[src/rtl/asrt_ctrl_pkg.sv]
// Shared types for the assertion-control scheduler: control codes, mask encodings,
// the queued command record and the scheduler FSM states.
package asrt_ctrl_pkg;

  typedef enum logic [3:0] {
    CTRL_LOCK   = 4'd1,
    CTRL_UNLOCK = 4'd2,
    CTRL_ON     = 4'd3,
    CTRL_OFF    = 4'd4,
    CTRL_KILL   = 4'd5
  } ctrl_e;

  // Assertion-type bits of amask; deferred immediates occupy two adjacent bits.
  typedef enum logic [7:0] {
    AT_CONC     = 8'h01,
    AT_S_IMM    = 8'h02,
    AT_D_IMM    = 8'h0C,
    AT_EXPECT   = 8'h10,
    AT_UNIQUE   = 8'h20,
    AT_UNIQUE0  = 8'h40,
    AT_PRIORITY = 8'h80
  } atype_e;

  typedef enum logic [2:0] {
    DT_ASSERT = 3'b001,
    DT_COVER  = 3'b010,
    DT_ASSUME = 3'b100
  } dtype_e;

  localparam logic [7:0] ALL_ASSERTS    = 8'hFF;
  localparam logic [2:0] ALL_DIRECTIVES = 3'b111;

  // Queue entries carry a fixed-width delay; the top uses only its low DLY_W bits.
  localparam int unsigned CMD_DLY_W = 32;

  typedef struct packed {
    logic [CMD_DLY_W-1:0] delay;
    logic [3:0]           ctrl;
    logic [7:0]           amask;
    logic [2:0]           dmask;
  } cmd_t;

  typedef enum logic [1:0] {
    ST_IDLE,
    ST_WAIT,
    ST_ISSUE
  } state_e;

  function automatic logic ctrl_legal(input logic [3:0] ctrl);
    case (ctrl)
      CTRL_LOCK, CTRL_UNLOCK, CTRL_ON, CTRL_OFF, CTRL_KILL: ctrl_legal = 1'b1;
      default:                                              ctrl_legal = 1'b0;
    endcase
  endfunction

  function automatic logic [7:0] expand_amask(input logic [7:0] amask);
    return (amask == '0) ? ALL_ASSERTS : amask;
  endfunction

  function automatic logic [2:0] expand_dmask(input logic [2:0] dmask);
    return (dmask == '0) ? ALL_DIRECTIVES : dmask;
  endfunction

endpackage

[src/rtl/sync_fifo.sv]
// Single-clock command FIFO; pointers carry one wrap bit to tell full from empty.
module sync_fifo
  import asrt_ctrl_pkg::*;
#(
  parameter int unsigned DEPTH = 4
) (
  input  logic clk,
  input  logic rst_n,
  input  logic wr_en_i,
  input  cmd_t wr_data_i,
  input  logic rd_en_i,
  output cmd_t rd_data_o,
  output logic full_o,
  output logic empty_o
);

  localparam int unsigned AW = $clog2(DEPTH);

  cmd_t           mem_q [DEPTH];
  logic [AW:0]    wr_ptr_q;
  logic [AW:0]    rd_ptr_q;
  logic           wr_fire;
  logic           rd_fire;

  assign full_o  = (wr_ptr_q[AW] != rd_ptr_q[AW]) && (wr_ptr_q[AW-1:0] == rd_ptr_q[AW-1:0]);
  assign empty_o = (wr_ptr_q == rd_ptr_q);
  assign wr_fire = wr_en_i && !full_o;
  assign rd_fire = rd_en_i && !empty_o;

  assign rd_data_o = mem_q[rd_ptr_q[AW-1:0]];

  // NOTE: storage is deliberately not reset; the pointers alone define which entries are valid.
  always_ff @(posedge clk) begin
    if (wr_fire) begin
      mem_q[wr_ptr_q[AW-1:0]] <= wr_data_i;
    end
  end

  // NOTE: state registers use non-blocking assignments so every flop samples pre-edge values.
  always_ff @(posedge clk or negedge rst_n) begin
    if (!rst_n) begin
      wr_ptr_q <= '0;
      rd_ptr_q <= '0;
    end else begin
      if (wr_fire) begin
        wr_ptr_q <= wr_ptr_q + (AW+1)'(1);
      end
      if (rd_fire) begin
        rd_ptr_q <= rd_ptr_q + (AW+1)'(1);
      end
    end
  end

endmodule

[src/rtl/assert_ctrl_sched.sv]
// Timed scheduler for assertion-control commands: queues host commands, releases each
// after its delay over valid/ready, and mirrors per-type enable/lock state.
module assert_ctrl_sched
  import asrt_ctrl_pkg::*;
#(
  parameter int unsigned DEPTH = 4,
  parameter int unsigned DLY_W = 16
) (
  input  logic             clk,
  input  logic             rst_n,
  input  logic             cmd_valid,
  output logic             cmd_ready,
  input  logic [DLY_W-1:0] cmd_delay,
  input  logic [3:0]       cmd_ctrl,
  input  logic [7:0]       cmd_amask,
  input  logic [2:0]       cmd_dmask,
  output logic             out_valid,
  input  logic             out_ready,
  output logic [3:0]       out_ctrl,
  output logic [7:0]       out_amask,
  output logic [2:0]       out_dmask,
  output logic [7:0]       en_mask,
  output logic [7:0]       lock_mask,
  output logic             kill_pulse,
  output logic             illegal_err,
  output logic             busy
);

  cmd_t             push_cmd;
  cmd_t             head_cmd;
  logic             fifo_full;
  logic             fifo_empty;
  logic             fifo_pop;

  state_e           state_q;
  logic [DLY_W-1:0] cnt_q;
  logic             out_valid_q;
  logic [3:0]       work_ctrl_q;
  logic [7:0]       work_amask_q;
  logic [2:0]       work_dmask_q;
  logic [7:0]       en_q, en_d;
  logic [7:0]       lock_q, lock_d;
  logic             kill_q, kill_d;
  logic             illegal_q;
  logic [7:0]       eff_mask;
  logic             issue_hs;

  always_comb begin
    push_cmd.delay = CMD_DLY_W'(cmd_delay);
    push_cmd.ctrl  = cmd_ctrl;
    push_cmd.amask = cmd_amask;
    push_cmd.dmask = cmd_dmask;
  end

  sync_fifo #(
    .DEPTH (DEPTH)
  ) u_fifo (
    .clk       (clk),
    .rst_n     (rst_n),
    .wr_en_i   (cmd_valid),
    .wr_data_i (push_cmd),
    .rd_en_i   (fifo_pop),
    .rd_data_o (head_cmd),
    .full_o    (fifo_full),
    .empty_o   (fifo_empty)
  );

  assign cmd_ready = !fifo_full;
  assign fifo_pop  = (state_q == ST_IDLE) && !fifo_empty;
  assign issue_hs  = out_valid_q && out_ready;

  // Locks are judged against the pre-update lock state, so a LOCK never masks itself.
  assign eff_mask = work_amask_q & ~lock_q;

  // NOTE: every always_comb output is given a default first so no path can infer a latch.
  always_comb begin
    en_d   = en_q;
    lock_d = lock_q;
    kill_d = 1'b0;
    if (issue_hs) begin
      case (work_ctrl_q)
        CTRL_ON:     en_d   = en_q | eff_mask;
        CTRL_OFF:    en_d   = en_q & ~eff_mask;
        CTRL_LOCK:   lock_d = lock_q | work_amask_q;
        CTRL_UNLOCK: lock_d = lock_q & ~work_amask_q;
        CTRL_KILL:   kill_d = |eff_mask;
        default:     ;
      endcase
    end
  end

  always_ff @(posedge clk or negedge rst_n) begin
    if (!rst_n) begin
      state_q      <= ST_IDLE;
      cnt_q        <= '0;
      out_valid_q  <= 1'b0;
      work_ctrl_q  <= '0;
      work_amask_q <= '0;
      work_dmask_q <= '0;
      en_q         <= ALL_ASSERTS;
      lock_q       <= '0;
      kill_q       <= 1'b0;
      illegal_q    <= 1'b0;
    end else begin
      en_q   <= en_d;
      lock_q <= lock_d;
      kill_q <= kill_d;
      unique case (state_q)
        ST_IDLE: begin
          if (!fifo_empty) begin
            if (!ctrl_legal(head_cmd.ctrl)) begin
              illegal_q <= 1'b1;
            end else begin
              work_ctrl_q  <= head_cmd.ctrl;
              work_amask_q <= expand_amask(head_cmd.amask);
              work_dmask_q <= expand_dmask(head_cmd.dmask);
              if (head_cmd.delay == '0) begin
                state_q     <= ST_ISSUE;
                out_valid_q <= 1'b1;
              end else begin
                cnt_q   <= head_cmd.delay[DLY_W-1:0];
                state_q <= ST_WAIT;
              end
            end
          end
        end
        ST_WAIT: begin
          // cnt is loaded with a non-zero delay, so it reaches 1 before it could wrap.
          cnt_q <= cnt_q - DLY_W'(1);
          if (cnt_q == DLY_W'(1)) begin
            state_q     <= ST_ISSUE;
            out_valid_q <= 1'b1;
          end
        end
        ST_ISSUE: begin
          if (out_ready) begin
            out_valid_q <= 1'b0;
            state_q     <= ST_IDLE;
          end
        end
        default: state_q <= ST_IDLE;
      endcase
    end
  end

  assign out_valid   = out_valid_q;
  assign out_ctrl    = work_ctrl_q;
  assign out_amask   = work_amask_q;
  assign out_dmask   = work_dmask_q;
  assign en_mask     = en_q;
  assign lock_mask   = lock_q;
  assign kill_pulse  = kill_q;
  assign illegal_err = illegal_q;
  assign busy        = !fifo_empty || (state_q != ST_IDLE);

endmodule

[config.mk]
export PLATFORM = ihp-sg13g2
export DESIGN_NAME = assert_ctrl_sched
export DESIGN_NICKNAME = d
export VERILOG_FILES = /design/src/rtl/asrt_ctrl_pkg.sv /design/src/rtl/sync_fifo.sv /design/src/rtl/assert_ctrl_sched.sv
export SDC_FILE = /design/constraint.sdc
export NUM_CORES = 1
export LEC_CHECK = 0
export BUFFER_PORTS_ARGS = -buffer_cell sg13g2_buf_2
export CORE_MARGIN = 20
export CORE_UTILIZATION = 40
export DETAILED_ROUTE_END_ITERATION = 16
export PLACE_DENSITY = 0.58
export SLEW_MARGIN = 30
export SYNTH_ARGS = -nofsm -noshare
export SYNTH_HDL_FRONTEND = slang
export SYNTH_SLANG_ARGS = --single-unit
[constraint.sdc]
create_clock -name clk -period 2.1 [get_ports clk]
set_clock_uncertainty 0.2 [all_clocks]
set_input_delay 0.42 -clock clk [delete_from_list [all_inputs] [get_ports clk]]
set_output_delay 0.42 -clock clk [all_outputs]
set_load 0.02 [all_outputs]
* Yosys cells after proc, flatten, opt, wreduce, memory -nomap -nowiden
Memory sizes are Yosys's and may differ from the RTL's.
Cells that the tools add are included.
** Cells by class
- $add $sub $neg :: 3
- Muxes and demuxes :: 27
- Divide/modulo/power cells :: 0
- Shift operators :: 0
- Reductions and logical operators :: 26
- Bitwise gates (word level) :: 10
- Multipliers :: 0
- $lt $le $gt $ge :: 0
- Equal/unequal tests :: 22
** Operators with widths (number)
- two-way mux 16 bit :: 3
- zero test 32 bit :: 1
- one-hot mux 16 bit (2 select lines) :: 1
- one-hot mux 8 bit (2 select lines) :: 2
- bitwise AND 8 bit :: 3
- NOT 8 bit :: 3
- == test 16 x 1 -> 1 bit (second input constant) :: 1
- == test 4 x 2 -> 1 bit (second input constant) :: 4
- == test 4 x 3 -> 1 bit (second input constant) :: 4
- OR 8 bit :: 2
- subtractor 16 x 1 -> 16 bit (second input constant) :: 1
- two-way mux 1 bit :: 12
- two-way mux 2 bit :: 5
- == test 4 x 1 -> 1 bit (second input constant) :: 2
- zero test 8 bit :: 1
- two-way mux 8 bit :: 1
- inequality test 2 bit (second input constant) :: 4
- AND reduction 4 bit :: 2
- nonzero test 2 bit :: 4
- OR reduction 8 bit :: 1
- adder 3 x 1 -> 3 bit (second input constant) :: 2
- one-hot mux 2 bit (3 select lines) :: 1
- AND reduction 3 bit :: 2
- AND reduction 6 bit :: 1
- other kinds (17) :: 25
** Storage, ports and cells
- Latch bits :: 0
- RAM bits :: 124
- Word-level logic and storage cells :: 101
- Flip-flop bits (word level) :: 58
- Bits in read-only memories :: 0
- Memories kept :: 1
- Output and inout bits :: 36
- Bits of input ports :: 35
** Memories
- u_fifo.mem_q :: words 4, width 31, rd ports 1, clocked after memory_dff 0, wr ports 1, line sync_fifo.sv:19 : cmd_t mem_q [DEPTH];

* Longest topological paths before layout
Gate-level depths: netlist of run 1.
An unclocked memory read counts as a cell.
- Depth after elaboration :: 9
- Gate-level depth with buffers :: 9
- Mapped depth without buffers :: 5

* Cells and area by module
A second synthesis of run 1 with hierarchy kept.
** Second synthesis, totals
- Cells, all modules :: 824
- Area, all modules :: 20792.5 um^2
** Modules (own cells, without submodules)
- sync_fifo :: instances 1, seq. area each 9503.8 um^2, cells an instance 496, area an instance 15540.3 um^2
- assert_ctrl_sched :: instances 1, seq. area each 2547.4 um^2, cells an instance 328, area an instance 5252.1 um^2

* Worst setup path after synthesis of run 1
OpenSTA, ideal clock, no wires.
- Path type :: reg2reg
- Start :: register u_fifo.rd_ptr_q[0]
- End :: register work_amask_q[0], in the netlist out_amask[0]
- Buffers on the path :: 4
- Data required time :: 1.777 ns
- Period minus slack after synthesis :: 1.553 ns
- Library setup time :: 0.123 ns
- Arrival :: 1.231 ns
- Stages on the path, launching flop included :: 10
- Setup slack :: 0.547 ns
- Cells stage by stage :: dfrbpq_1 buf_16 buf_8 buf_4 mux4_1 nor4_1 and2_1 buf_2 nor3_1 a21oi_1
** On the way
- Word-level cells in the longest chain between the ends :: 7
- Elaborated cells between the ends (all ways) :: 15
- Classes of those cells :: eq/ne: 6; mux: 4; bitwise: 1; reduce/logical: 3; memory: 1
** Ends and longest elaborated chain
- from (decl) :: line sync_fifo.sv:21 : logic [AW:0] rd_ptr_q;
- from (signal assigned) :: line sync_fifo.sv:49 : rd_ptr_q <= rd_ptr_q + (AW+1)'(1);
- memory (4 x 31 bit)
- == test 4 x 1 -> 1 bit, or another cell as far along :: line asrt_ctrl_pkg.sv:50 : case (ctrl)
- OR reduction 5 bit :: line asrt_ctrl_pkg.sv:50
- two-way mux 1 bit :: line asrt_ctrl_pkg.sv:50
- two-way mux 1 bit :: line assert_ctrl_sched.sv:110 : if (!fifo_empty) begin
- two-way mux 1 bit :: line assert_ctrl_sched.sv:108 : unique case (state_q)
- AND reduction 3 bit (no source line)
- to (signal assigned) :: line assert_ctrl_sched.sv:115 : work_amask_q <= expand_amask(head_cmd.amask);
- to (decl) :: line assert_ctrl_sched.sv:39 : logic [7:0] work_amask_q;
Several ways; a longest one is shown, not always the timed one. The select of a mux whose other input is x is not followed.
A chain may end at the register's enable or synchronous reset.

* Worst setup path in the final report of run 1
- Start :: register u_fifo.rd_ptr_q[0]
- End :: register cnt_q[11]
** On the way
- Word-level cells in the longest chain between the ends :: 8
- Elaborated cells between the ends (all ways) :: 20
- Classes of those cells :: eq/ne: 9; mux: 7; reduce/logical: 3; memory: 1
** Ends and longest elaborated chain
- memory (4 x 31 bit)
- == test 4 x 1 -> 1 bit, or another cell as far along :: line asrt_ctrl_pkg.sv:50
- OR reduction 5 bit :: line asrt_ctrl_pkg.sv:50
- two-way mux 1 bit :: line asrt_ctrl_pkg.sv:50
- two-way mux 1 bit :: line assert_ctrl_sched.sv:110
- two-way mux 1 bit :: line assert_ctrl_sched.sv:108
- inequality test 2 x 1 -> 1 bit (no source line)
- AND reduction 4 bit (no source line)
- to (signal assigned) :: line assert_ctrl_sched.sv:121 : cnt_q <= head_cmd.delay[DLY_W-1:0];
- to (signal assigned) :: line assert_ctrl_sched.sv:129 : cnt_q <= cnt_q - DLY_W'(1);
- to (decl) :: line assert_ctrl_sched.sv:36 : logic [DLY_W-1:0] cnt_q;
Several ways; a longest one is shown, not always the timed one. The select of a mux whose other input is x is not followed.

==> results of run 1 <==
==> sequential cells by signal (all words and copies together) (netlist names), 4 cells and up <==
name	cells
out_amask	8
lock_mask	8
out_ctrl	4
cnt_q	16
u_fifo.mem_q	124
en_mask	8
==> report_power, final <==
group / switching (W) / internal (W)
clock network: 0.00112 / 0.00227
logic: 0.00243 / 0.00283
registers: 0.000755 / 0.00710
==> worst max-delay path, stage by stage, from the launching register on <==
cell	delay (ps)
sg13g2_dfrbpq_1	320
sg13g2_buf_8	170
sg13g2_buf_4	130
sg13g2_mux4_1	270
sg13g2_nor4_2	180
sg13g2_nand4_1	210
sg13g2_nand2b_1	220
sg13g2_a21o_1	150
==> stage by stage <==
| stage | total power, W | util (%) | area (sq um) | hold slack, ps | setup slack (ps) |
|---|---|---|---|---|---|
| global placement | 0.0130 | 45.4 | 17400 | 78.1 | 135 |
| floorplan | 0.0117 | - | 16700 | 68.2 | 547 |
| finish | 0.0165 | 49.6 | 19000 | 61.0 | 131 |
| global route | 0.0173 | 49.6 | 19000 | 26.2 | 19.0 |
| detailed placement | 0.0131 | 45.4 | 17400 | 84.6 | 100 |
| CTS | 0.0166 | 49.5 | 18900 | 36.8 | 86.4 |
==> final cells by class <==
cell class / count / area, sq um / area share (%)
Timing Repair Buffer: 136 / 1340 / 7.06
Multi-Input combinational cell: 398 / 6110 / 32.2
Sequential cell: 182 / 8920 / 47.0
Clock buffer: 49 / 1500 / 7.94
Tie cell: 124 / 900 / 4.75
Clock inverter: 10 / 54.4 / 0.287
Inverter: 25 / 136 / 0.718
==> kinds of logic after synthesis <==
| group | count (synthesis) | synth area share (%) |
|---|---|---|
| compound gates | 62 | 4.10 |
| xor+xnor | 10 | 0.919 |
| buf+inv | 73 | 4.87 |
| flops | 182 | 56.4 |
| mux | 178 | 24.4 |
| other cells | 1 | 0.0459 |
| simple gates | 148 | 9.26 |
==> per-layer routing <==
| layer | vias up | track usage, % | share of wire [%] |
|---|---|---|---|
| Metal3 | 68 | 11.9 | 49 |
| Metal5 | - | 0 | 0.038 |
| Metal1 | 2972 | - | - |
| Metal4 | 2 | 0 | 0.76 |
| Metal2 | 2635 | 15.4 | 50 |
==> worst min path at each step <==
| stage | cells past startpoint | startpoint | endpoint |
|---|---|---|---|
| floorplan | 1 | u_fifo.rd_ptr_q[2] | u_fifo.rd_ptr_q[2] |
| global placement | 1 | u_fifo.rd_ptr_q[2] | u_fifo.rd_ptr_q[2] |
| finish | 2 | cmd_delay[8] | u_fifo.mem_q[3][23] |
| global route | 2 | cmd_delay[8] | u_fifo.mem_q[2][23] |
| detailed placement | 1 | u_fifo.rd_ptr_q[2] | u_fifo.rd_ptr_q[2] |
| CTS | 2 | cmd_amask[3] | u_fifo.mem_q[0][6] |
==> cell usage in the layout (no fill, tap or decap), drive strengths merged <==
master and n:
buf 185, dfrbpq 182, mux2 147, tiehi 124, inv 35, mux4 31, nand2 26, nor2 23
a21oi 21, o21ai 19, nor3 18, nand3 17, nor4 14, a221oi 11, xnor2 9, nand2b 9
and2 8, a22oi 8, or2 7, nand4 6, or4 6, nand3b 4, and3 3, or3 3
a21o 3, nor2b 3, xor2 1, and4 1
==> what timing repair did <==
item / CTS / global route
gates resized for setup: 0 / 1
setup buffers: 0 / 2
setup endpoints to repair: 0 / 9
==> results by stage, run 1 <==
Status:
- The flow ran to the end, but the final reports show violations.
- The final reports fail on fanout limit.

Synthesis:
- Synthesis inferred around 180 register bits.
- In the synthesized netlist, the cells that appear most often are sg13g2_dfrbpq_1, sg13g2_mux2_1, sg13g2_mux4_1.
- In the post-synthesis netlist, the cell with the most instances is sg13g2_dfrbpq_1.
- The per-instance average area after synthesis is ~24 sq um.
- The netlist area before placement is 0.0158 sq mm.
- The prevailing post-synth register cell is sg13g2_dfrbpq_1.
- For this run, the number of Yosys warnings is 1.
- Summed over its instances, the top area cell type makes up a little under three fifths of the synthesized netlist area.
- The synthesized netlist contains 36 unique library cells.
- The cell taking the most area after synthesis is sg13g2_dfrbpq_1.
- In the synthesized netlist, the number of instances is ~650.
- The proportion of synthesized chip area in sequential cells is 56.4%.
- Sorting the synthesized cells by area gives the leading types as sg13g2_dfrbpq_1, sg13g2_mux2_1, sg13g2_mux4_1.

Clocking:
- The root buffer cell is sg13g2_buf_8.
- The number of clock buffers inserted by TritonCTS is 49.
- The total of hold buffers inserted after clock tree synthesis is 0.
- The number of clock sinks is about 180.
- The count of H-tree levels built during CTS is 5.
- The clock slew at the register clock pins of the worst setup and hold paths is 30 ps.
- The clock tree from TritonCTS is built.
- The maximum buffer depth of the clock tree is 3.
- The worst-skew pair later-pin latency is 370 ps.

GRT:
- The largest net degree at the start of global routing is 17.
- The first global-routing pass estimated 44500 um of wire.
- Across every metal layer, demand over resource in global routing totals ~6.7%.
- The number of antenna violations at the first check in global routing is 0.
- After global routing the overflow that remains totals 0.
- The number of global-route vias before repair is a little over 6000.

Final layout:
- The relative area change from synthesis to final layout is 20.0%.
- In the final layout, the share of cells above drive strength 1 is roughly 17%.
- The net count of the finished layout is roughly 950.
- The antenna diode count is 0.
- The number of fillers in the final layout is between 2000 and 2500.
- Once layout is complete, the cells apart from fillers number about 920.

Detailed routing:
- After detailed routing, the number of remaining DRC violations is 0.
- The vias after detailed routing is about 5700.
- The first-iteration detailed-routing DRC count is between 200 and 300.
- The routed design uses ~14000 um of Metal3 wire.
- The per-cell routed wire length is approximately 31 um.
- Summed over all layers, the routed wires come to approximately 29000 um.
- The iteration count of the initial detailed-routing pass is 4.
- The detailed-routing wirelength on Metal2 is roughly 14000 um.
- Summed over all nets, wire length on Metal4 after detailed routing comes to approximately 220 um.
- The count of nets left with antenna violations after detail routing is 0.
- After detailed routing, the number of vias per cell comes to slightly above 6.

Place:
- The cell count after placement is between 800 and 900.
- Input and output buffers added on the ports amount to 70.
- Routability-driven placement finished with a final weighted congestion of 0.538.
- The half-perimeter wire length after detailed placement is roughly 22000 um.

STA:
- The number of failing hold endpoints at the final stage is 0.
- The tightest slew margin relative to the limit is between 80% and 90%.
- The slew at the pin closest to its max-slew limit is ~450 ps.
- The number of max-slew violations in the final report is 0.
- Based on the critical path, the design can be clocked at up to a little over 500 MHz.
- The final number of setup-violating endpoints is 0.
- The aggregate negative setup slack is 0 ps.
- Setup repair after global routing left no endpoint under its margin.
- The final critical path takes up a little over nine tenths of the cycle.
- The number of max-fanout violations in the final report is 1.
- The final period demand of the worst path is 1970 ps.

Critical path:
- The type of element capturing the critical path is a register.
- The critical path in this run is classified as reg2reg.
- The arrival time at the worst endpoint is slightly above 2000 ps.
- The most critical setup path has its startpoint at u_fifo.rd_ptr_q[0].
- The maximum fanout along the worst path is 8.
- The launching element type of the critical path is a register.
- The number of cell instances on the worst register-to-register path is 7.
- The required time of the critical path is 2160 ps.
- The capture point of the critical path is cnt_q[11].
- The slack of the worst reg-to-reg path is 130 ps.
- The startpoint of the most critical register-to-register path is u_fifo.rd_ptr_q[0].
- The endpoint of the worst-slack reg-to-reg timing path is cnt_q[11].

Power:
- The highest ir drop seen on vdd is around 7.9 mV.
- The leakage power figure is between 1000 and 1500 nW.
- In this run the power density over the cells is around 870 mW/mm^2.

Run:
- The number of maximum-capacitance violations is 0.

Worst hold path:
- The min-delay analysis places its worst path in the category in2reg.

Floorplan:
- The top-level I/O count is 71.
- The core region is 0.0382 sq mm.
- The die is roughly 240 um tall.
- The floorplan row count is about 50.
- In this run the horizontal extent of the chip is 239 um.
- The design received a total of 0 well taps at floorplan.
- The initial utilization of the core area, before any placement, comes to about two fifths.
- The total die area is around 0.057 sq mm.
Note: power is estimated with default switching activity, not from simulation.
==> run 2, diff against run 1 <==
--- a/config.mk
+++ b/config.mk
@@ -9,8 +9,9 @@
 export CORE_MARGIN = 20
 export CORE_UTILIZATION = 40
 export DETAILED_ROUTE_END_ITERATION = 16
-export PLACE_DENSITY = 0.58
+export PLACE_DENSITY = 0.56
 export SLEW_MARGIN = 30
 export SYNTH_ARGS = -nofsm -noshare
 export SYNTH_HDL_FRONTEND = slang
+export SYNTH_HIERARCHICAL = 1
 export SYNTH_SLANG_ARGS = --single-unit
==> run 2 against run 1 <==
Net effect: the run now ends clean; flip-flop and latch count is 64 higher; sequential power is 34% higher; register-to-register slack better by 30 ps; hold slack better by 23 ps; combinational power is 9.7% higher; critical endpoint is now busy; largest power group unchanged.
==> results by stage, run 2 <==
Status:
- The flow ran to the end, and the final reports show no timing, DRC or antenna violations.

Synthesis:
- The instance count of the mapped netlist is 824 (+26%).
- Ranked by total cell area, the synthesized netlist is headed by sg13g2_dfrbpq_1, sg13g2_mux2_1, sg13g2_mux4_1.
- In the synthesized netlist the dominant register cell turns out to be sg13g2_dfrbpq_1.
- The share of the synthesized area in the top cell type is 58.0% (+1.5 points).
- The per-instance average area after synthesis is 25.2 sq um (+4.5%).
- The count of cell types in the netlist came to 39 (+8.3%).
- The flop and latch count out of synthesis is 246 (+35%).
- The cell taking the most area after synthesis is sg13g2_dfrbpq_1.
- The total of warnings raised by yosys is 4 (+3).
- Yosys instantiated no cell more often than sg13g2_dfrbpq_1.
- The netlist area before placement is 0.0208 sq mm (+32%).
- The proportion of synthesized chip area in sequential cells was 58.0% (+1.5 points).
- Counting instances in the post-synthesis netlist gives the leading cell types as sg13g2_dfrbpq_1, sg13g2_mux2_1, sg13g2_mux4_1.

Final layout:
- The flip-flop count of the largest register after layout came to 188 (+52%).
- The number of fillers in the final layout is 2786 (+34%).
- The library cells used most frequently in the layout, excluding fill and tap cells, are sg13g2_dfrbpq_1, sg13g2_mux2_1, sg13g2_tiehi.
- The antenna diode count is 0 (unchanged).
- The number of nets in the layout was 1273 (+34%).
- The most frequent standard cell in the layout excluding fill and tap cells is sg13g2_dfrbpq_1.
- The fraction of layout instances using a drive strength above 1 was 14.6% (-2.5 points).
- The relative area change from synthesis to final layout is 22.5%.

Detailed routing:
- The first-iteration detailed-routing DRC count was 176 (-33%).
- The iteration count of the initial detailed-routing pass came to 4 (unchanged).
- The vias after detailed routing is 6971 (+23%).
- The per-cell via count in the routed design is 5.63 (-8.4%).
- The remaining design rule violation count came to 0 (unchanged).
- The total wire length is 34800 um (+21%).
- The count of nets left with antenna violations after detail routing is 0 (unchanged).
- The per-cell routed wire length is 28.1 um (-9.6%).

STA:
- The final cycle utilization of the critical path was 92.6% (-1.2 points).
- The number of failing hold endpoints at the final stage is 0 (unchanged).
- The number of max-slew violations in the final report is 0 (unchanged).
- The maximum operating frequency is 514 MHz (+1.3%).
- The number of max-fanout violations in the final report is 0 (-1).
- The tightest slew margin relative to the limit is 81.7% (-0.36 points).
- Setup repair after global routing left no endpoint under its margin.
- The slew at the pin closest to its max-slew limit is 458 ps (+9.11 ps).
- The final number of setup-violating endpoints is 0 (unchanged).
- The aggregate negative setup slack is 0 ps (unchanged).
- The final period demand of the worst path is 1940 ps (-25.7 ps).

Power:
- The total power is 0.0201 W (+22%).
- The highest ir drop seen on vdd came to 14.1 mV (+78%).
- The net switching power figure is 0.00466 W (+8.3%).
- The part of the total power dissipated in sequential elements is 52.0% (+4.4 points).
- The combinational cell fraction of total power is 28.7% (-3.2 points).
- The total power per unit cell area is 790 mW/mm^2 (-9.3%).
- The clock network fraction of total power is 19.3% (-1.3 points).
- The leakage power figure came to 1750 nW (+31%).
- The total internal power was 0.0155 W (+27%).
- The switching share of total power is 23.2% (-2.9 points).

Floorplan:
- The die boundary height is 268 um (+12%).
- The total die area was 0.0718 sq mm (+26%).
- The floorplan row count is 59 (+16%).
- The top-level I/O count is 71 (unchanged).
- The tap cell count is 0 (unchanged).
- The die width is 268 um (+12%).
- The area inside the core boundary is 0.0507 sq mm (+33%).
- The starting density of the core is 41.0% (-0.35 points).

Critical path:
- The required time of the critical path is 1480 ps (-680 ps).
- The critical path is of the reg2out type.
- The type of element capturing the critical path is an output pin.
- The worst setup path is launched from a register.
- The arrival time at the worst endpoint was 1320 ps (-710 ps).
- The maximum fanout along the worst path is 8 (unchanged).
- The number of cell instances on the worst register-to-register path is 12 (+5).
- The startpoint of the most critical register-to-register path is u_fifo/rd_ptr_q[0].
- The slack of the worst reg-to-reg path is 160 ps (+30 ps).
- The endpoint identified for the worst register-to-register timing path is cnt_q[4].

Worst hold path:
- The type of the most critical hold path is reg2reg.
- The hold-critical path endpoint is u_fifo/wr_ptr_q[2].
- The number of cells on the worst hold path is 1 (-1).
- The source of the worst hold timing path is u_fifo/wr_ptr_q[2].

Place:
- The half-perimeter wire length after detailed placement came to 26100 um (+19%).
- The placer congestion estimate is 0.478 (-11%).
- The count of buffers from port buffering is 70 (unchanged).

GRT:
- The number of antenna violations at the first check in global routing came to 0 (unchanged).
- The largest net degree at the start of global routing is 9 (-8).
- The wire length of the first global-routing pass is 54100 um (+22%).
- The overall global routing resource usage is 6.39% (-0.34 points).
- The number of global-route vias before repair is 7693 (+23%).
- The leftover overflow at the end of global routing is 0 (unchanged).

Clocking:
- The number of clock buffers inserted by TritonCTS is 40 (-18%).
- In this run the clock root is driven by a sg13g2_buf_8.
- The maximum buffer depth of the clock tree is 3 (unchanged).
- TritonCTS built the clock tree.
- The number of clock sinks is 246 (+35%).
- The clock slew at the register clock pins of the worst setup and hold paths is 20 ps (about the same).
- The count of H-tree levels built during CTS came to 3 (-2).
- The worst-skew pair later-pin latency came to 290 ps (-80 ps).

Run:
- The number of maximum-capacitance violations is 0 (unchanged).
run 2: cell count changes after synthesis, sizes merged, moves of 3 or more:
| cell | delta |
|---|---|
| dfrbpq | +64 |
| mux2 | +63 |
| inv | +21 |
| mux4 | +16 |
| nor2 | +13 |
| a221oi | -9 |
| nor4 | +8 |
| a22oi | +7 |
| and2 | -4 |
| buf | -3 |
run 2: area by class of cell:
class,instances,area (sq um),area share (%)
Sequential cell,246,12100,47.3
Multi-Input combinational cell,485,7900,31.0
Tie cell,252,1830,7.18
Timing Repair Buffer,167,1760,6.93
Clock buffer,41,1660,6.53
Inverter,46,252,0.990
Clock inverter,1,7.26,0.0285
run 2: cells by family (layout without fill, tap and decap cells):
group | count (synthesis) | in the layout | synth area share [%]
DFF | 246 | 246 | 58.0
and+or+nand+nor | 156 | 156 | 7.16
muxes | 257 | 257 | 27.0
AOI/OAI and AO/OA | 63 | 63 | 3.07
other | 2 | 252 | 0.0698
xor gates and xnor gates | 9 | 9 | 0.628
buffers and inverters | 91 | 255 | 4.14
run 2: routing by layer:
layer | track usage [%] | wire, um
Metal2 | 15.0 | 18100
Metal3 | 11.0 | 16500
Metal4 | 0 | 127
Metal5 | 0 | 5
run 2: stage by stage:
step	instances	instance area (sq um)	util (%)	hold WS (ps)	worst slack [ps]
6_report	1238	25500	50.2	84.5	156
5_1_grt	1238	25500	50.2	106	5.50
4_1_cts	1236	25400	50.1	88.6	21.3
3_5_place_dp	1189	23700	46.6	80.0	25.9
3_3_place_gp	1189	23700	46.6	74.0	40.4
2_1_floorplan	1074	22600	-	63.8	17.9
run 2: critical path: stages (launching register included):
cell,delay (ps)
sg13g2_dfrbpq_2,200
sg13g2_buf_8,90
sg13g2_buf_8,100
sg13g2_buf_8,90
sg13g2_xnor2_1,100
sg13g2_nand3_1,180
sg13g2_inv_2,70
sg13g2_nand3_1,90
sg13g2_buf_2,120
run 2: repair_timing:
item | 4_1_cts | 5_1_grt
pin swaps | 0 | 2
hold buffers | 0 | 0
setup buffers | 5 | 2
gates resized for setup | 2 | 7
endpoints found under the hold margin | 0 | 0
setup endpoints to repair | 1 | 17
run 2: worst max-delay path by stage:
stage / from / to / slack, ps / cells after the start
after floorplan: u_fifo/rd_ptr_q[1] / cnt_q[15] / 20 / 10
final: u_fifo/rd_ptr_q[0] / busy / 160 / 8
after global placement: u_fifo/rd_ptr_q[0] / cnt_q[15] / 40 / 10
after detailed placement: u_fifo/rd_ptr_q[0] / cnt_q[6] / 30 / 11
after CTS: u_fifo/rd_ptr_q[0] / busy / 20 / 8
after global routing: u_fifo/rd_ptr_q[0] / cnt_q[15] / 6 / 12
run 2: power groups by stage:
stage                     sequential [W]  combinational (W)  clock [W]
after global placement            0.0106            0.00565          0
after CTS                         0.0105            0.00579    0.00396
final                             0.0105            0.00577    0.00389
after detailed placement          0.0106            0.00571          0
after global routing              0.0107            0.00628    0.00412
after floorplan                   0.0102            0.00428          0
==> run 3, diff against run 2 <==
--- a/config.mk
+++ b/config.mk
@@ -7,10 +7,10 @@
 export LEC_CHECK = 0
 export BUFFER_PORTS_ARGS = -buffer_cell sg13g2_buf_2
 export CORE_MARGIN = 20
-export CORE_UTILIZATION = 40
+export CORE_UTILIZATION = 35
 export DETAILED_ROUTE_END_ITERATION = 16
-export PLACE_DENSITY = 0.56
-export SLEW_MARGIN = 30
+export PLACE_DENSITY = 0.5
+export SLEW_MARGIN = 20
 export SYNTH_ARGS = -nofsm -noshare
 export SYNTH_HDL_FRONTEND = slang
 export SYNTH_HIERARCHICAL = 1
==> run 3 against run 2 <==
Net effect: cell area is 0.19% higher; hold slack worse by 3.5 ps; worst setup slack got worse by 33 ps; sequential share of layout area fell by 0.081 points; sequential power about the same; register-to-register slack worse by 30 ps; combinational power about the same; flip-flop and latch count is the same; cell count hardly changed; critical endpoint is now out_amask[2]; largest cell class unchanged; non-clock buffer count shrank 1; total power hardly changed.
==> results by stage, run 3 (synthesized netlist as in run 2, its figures left out) <==
Floorplan:
- The area inside the core boundary was 0.0580 sq mm (+14%).
- The tap cell count is 0 (unchanged).
- The top-level I/O count came to 71 (unchanged).
- The die width is 284 um (+5.9%).
- The starting density of the core is 35.9% (-5.1 points).
- The floorplan row count was 63 (+6.8%).
- The die boundary height is 284 um (+5.9%).
- The total die area is 0.0805 sq mm (+12%).

Final layout:
- The number of fillers in the final layout is 3346 (+20%).
- Compared with the post-synthesis result, the final layout area differs by 22.7%.
- The number of nets in the layout is 1272 (-0.079%).
- The flip-flop count of the largest register after layout is 188 (unchanged).
- Leaving out fill and tap cells, the most frequent cell in the layout is sg13g2_dfrbpq_1.
- The top cell types in the final layout, fill and taps aside, are sg13g2_dfrbpq_1, sg13g2_mux2_1, sg13g2_tiehi.
- The fraction of layout instances using a drive strength above 1 is 14.9% (+0.25 points).
- The end-of-flow core utilization was 44.0% (-6.2 points).
- The antenna diode count is 0 (unchanged).

Critical path:
- The critical path's largest stage delay is 260 ps (+60 ps).
- The required time of the critical path is 2060 ps (+580 ps).
- The endpoint of the worst-slack reg-to-reg timing path is out_amask[2].
- The number of cell instances on the worst register-to-register path was 9 (-3).
- The combined buffer and inverter count along the critical path is 4 (-1).
- The arrival time at the worst endpoint came to 1940 ps (+620 ps).
- The maximum fanout along the worst path is 8 (unchanged).
- The startpoint of the most critical register-to-register path is u_fifo/rd_ptr_q[0].
- The slack of the worst reg-to-reg path is 120 ps (-30 ps).
- The path length in cells of the critical path was 9 (+1).
- Walking the worst path, the cells encountered are buf_8 -> buf_4 -> buf_2 -> mux4_1 -> inv_1 -> nand4_1 -> nor4_1 -> a21oi_2 -> a22oi_1.
- The startpoint-to-endpoint class of the critical path is reg2reg.
- The largest individual stage delay along the critical path comes from the cell sg13g2_mux4_1.
- The type of element capturing the critical path is a register.
- The cell family contributing the most delay on the critical path is buffers and inverters.
- STA classifies the critical path startpoint as a register.

STA:
- The final cycle utilization of the critical path is 94.1% (+1.6 points).
- The number of max-slew violations in the final report was 0 (unchanged).
- The maximum operating frequency was 506 MHz (-1.7%).
- The number of max-fanout violations in the final report is 0 (unchanged).
- The final number of setup-violating endpoints is 0 (unchanged).
- The number of failing hold endpoints at the final stage is 0 (unchanged).
- The final period demand of the worst path came to 1980 ps (+32.9 ps).
- The tightest slew margin relative to the limit is 81.7% (about the same).
- The aggregate negative setup slack is 0 ps (unchanged).
- Setup repair after global routing left no endpoint under its margin.
- The slew at the pin closest to its max-slew limit is 458 ps (+0.0541 ps).

Clocking:
- The number of clock buffers inserted by TritonCTS was 40 (unchanged).
- The number of clock sinks is 246 (unchanged).
- The root buffer cell is sg13g2_buf_8.
- The clock tree from TritonCTS is built.
- The count of H-tree levels built during CTS is 3 (unchanged).
- The maximum buffer depth of the clock tree was 3 (unchanged).
- The worst-skew pair later-pin latency is 300 ps (about the same).
- The clock slew at the register clock pins of the worst setup and hold paths is 30 ps (about the same).

Power:
- The switching share of total power is 23.2% (+0.029 points).
- The total internal power is 0.0155 W (about the same).
- The highest ir drop seen on vdd is 9.39 mV (-33%).
- The combinational cell fraction of total power is 28.7% (about the same).
- The part of the total power dissipated in sequential elements is 51.9% (about the same).
- The leakage power figure came to 2200 nW (+26%).
- The total power per unit cell area came to 789 mW/mm^2 (-0.12%).
- The clock network fraction of total power is 19.4% (about the same).
- The net switching power figure was 0.00467 W (+0.19%).

GRT:
- The global routing usage on Metal4 is 0.0160% (+0.016 points).
- The number of global-route vias before repair came to 7635 (-0.75%).
- The largest net degree at the start of global routing was 9 (unchanged).
- The global-route Metal2 utilization is 13.4% (-1.5 points).
- The number of antenna violations at the first check in global routing was 0 (unchanged).
- The leftover overflow at the end of global routing is 0 (unchanged).
- The most used routing layer in global routing is Metal2.
- The wire length of the first global-routing pass is 54800 um (+1.3%).
- The global-route Metal3 utilization is 10.3% (-0.69 points).
- The overall global routing resource usage is 5.87% (-0.52 points).

Place:
- The half-perimeter wire length after detailed placement was 26800 um (+2.8%).
- The placer congestion estimate is 0.483 (+0.94%).
- The count of buffers from port buffering is 70 (unchanged).

Worst hold path:
- The number of cells on the worst hold path was 1 (unchanged).
- The path with the worst hold slack has its endpoint at u_fifo/wr_ptr_q[2].
- The source of the worst hold timing path is u_fifo/wr_ptr_q[2].
- The min-delay analysis places its worst path in the category reg2reg.

Detailed routing:
- The remaining design rule violation count was 0 (unchanged).
- The first-iteration detailed-routing DRC count is 305 (+73%).
- The vias after detailed routing is 6892 (-1.1%).
- The per-cell routed wire length is 28.8 um (+2.6%).
- The total wire length is 35600 um (+2.5%).
- The iteration count of the initial detailed-routing pass is 4 (unchanged).
- The per-cell via count in the routed design is 5.57 (-1.1%).
- The count of nets left with antenna violations after detail routing came to 0 (unchanged).

Status:
- The run finished with clean final reports.

Run:
- The number of maximum-capacitance violations is 0 (unchanged).
-- run 3: final cells by class --
| class | instances | area, sq um | share of cell area, % |
|---|---|---|---|
| sequential | 246 | 12100 | 47.2 |
| multi-input combinational | 485 | 7910 | 31.0 |
| tie | 252 | 1830 | 7.17 |
| timing repair buffer | 166 | 1790 | 7.03 |
| clock buffer | 41 | 1660 | 6.52 |
| inverter | 46 | 252 | 0.988 |
| clock inverter | 1 | 7.26 | 0.0284 |
-- run 3: power groups by stage --
stage	Sequential [W]	Clock (W)	Combinational (W)
2_1_floorplan	0.0102	0	0.00428
3_3_place_gp	0.0106	0	0.00568
3_5_place_dp	0.0105	0	0.00572
4_1_cts	0.0105	0.00397	0.00578
5_1_grt	0.0107	0.00415	0.00631
6_report	0.0105	0.00390	0.00578
-- run 3: metal layers --
layer	vias up	share of wire (%)	wire [um]
Metal4	0	0.62	222
Metal1	3839	-	-
Metal2	3017	51	18200
Metal5	-	0	0
Metal3	36	48	17200
-- run 3: stage by stage --
| step | total power, W | setup WS, ps | hold WS [ps] | area (sq um) | instances |
|---|---|---|---|---|---|
| after floorplan | 0.0145 | 17.9 | 63.8 | 22600 | 1074 |
| after global placement | 0.0162 | 8.92 | 74.8 | 23700 | 1192 |
| after detailed placement | 0.0163 | 4.01 | 81.2 | 23700 | 1192 |
| after CTS | 0.0202 | 1.67 | 85.2 | 25400 | 1236 |
| after global routing | 0.0211 | 1.04 | 99.2 | 25500 | 1237 |
| final | 0.0201 | 123 | 81.0 | 25500 | 1237 |
-- run 3: how the worst max path moves through the flow --
stage / to / from / slack [ps]
floorplan: cnt_q[15] / u_fifo/rd_ptr_q[1] / 20
global placement: cnt_q[7] / u_fifo/rd_ptr_q[0] / 9
detailed placement: cnt_q[7] / u_fifo/rd_ptr_q[0] / 4
CTS: cnt_q[7] / u_fifo/rd_ptr_q[0] / 2
global route: out_dmask[2] / u_fifo/rd_ptr_q[0] / 1
finish: out_amask[2] / u_fifo/rd_ptr_q[0] / 120
-- run 3: repair_timing --
| action | CTS | global route |
|---|---|---|
| setup buffers | 2 | 1 |
| pin swaps | 1 | 5 |
| gates resized for setup | 1 | 16 |
| hold buffers | 0 | 0 |
| setup endpoints to repair | 1 | 31 |
| cloned | 0 | 0 |
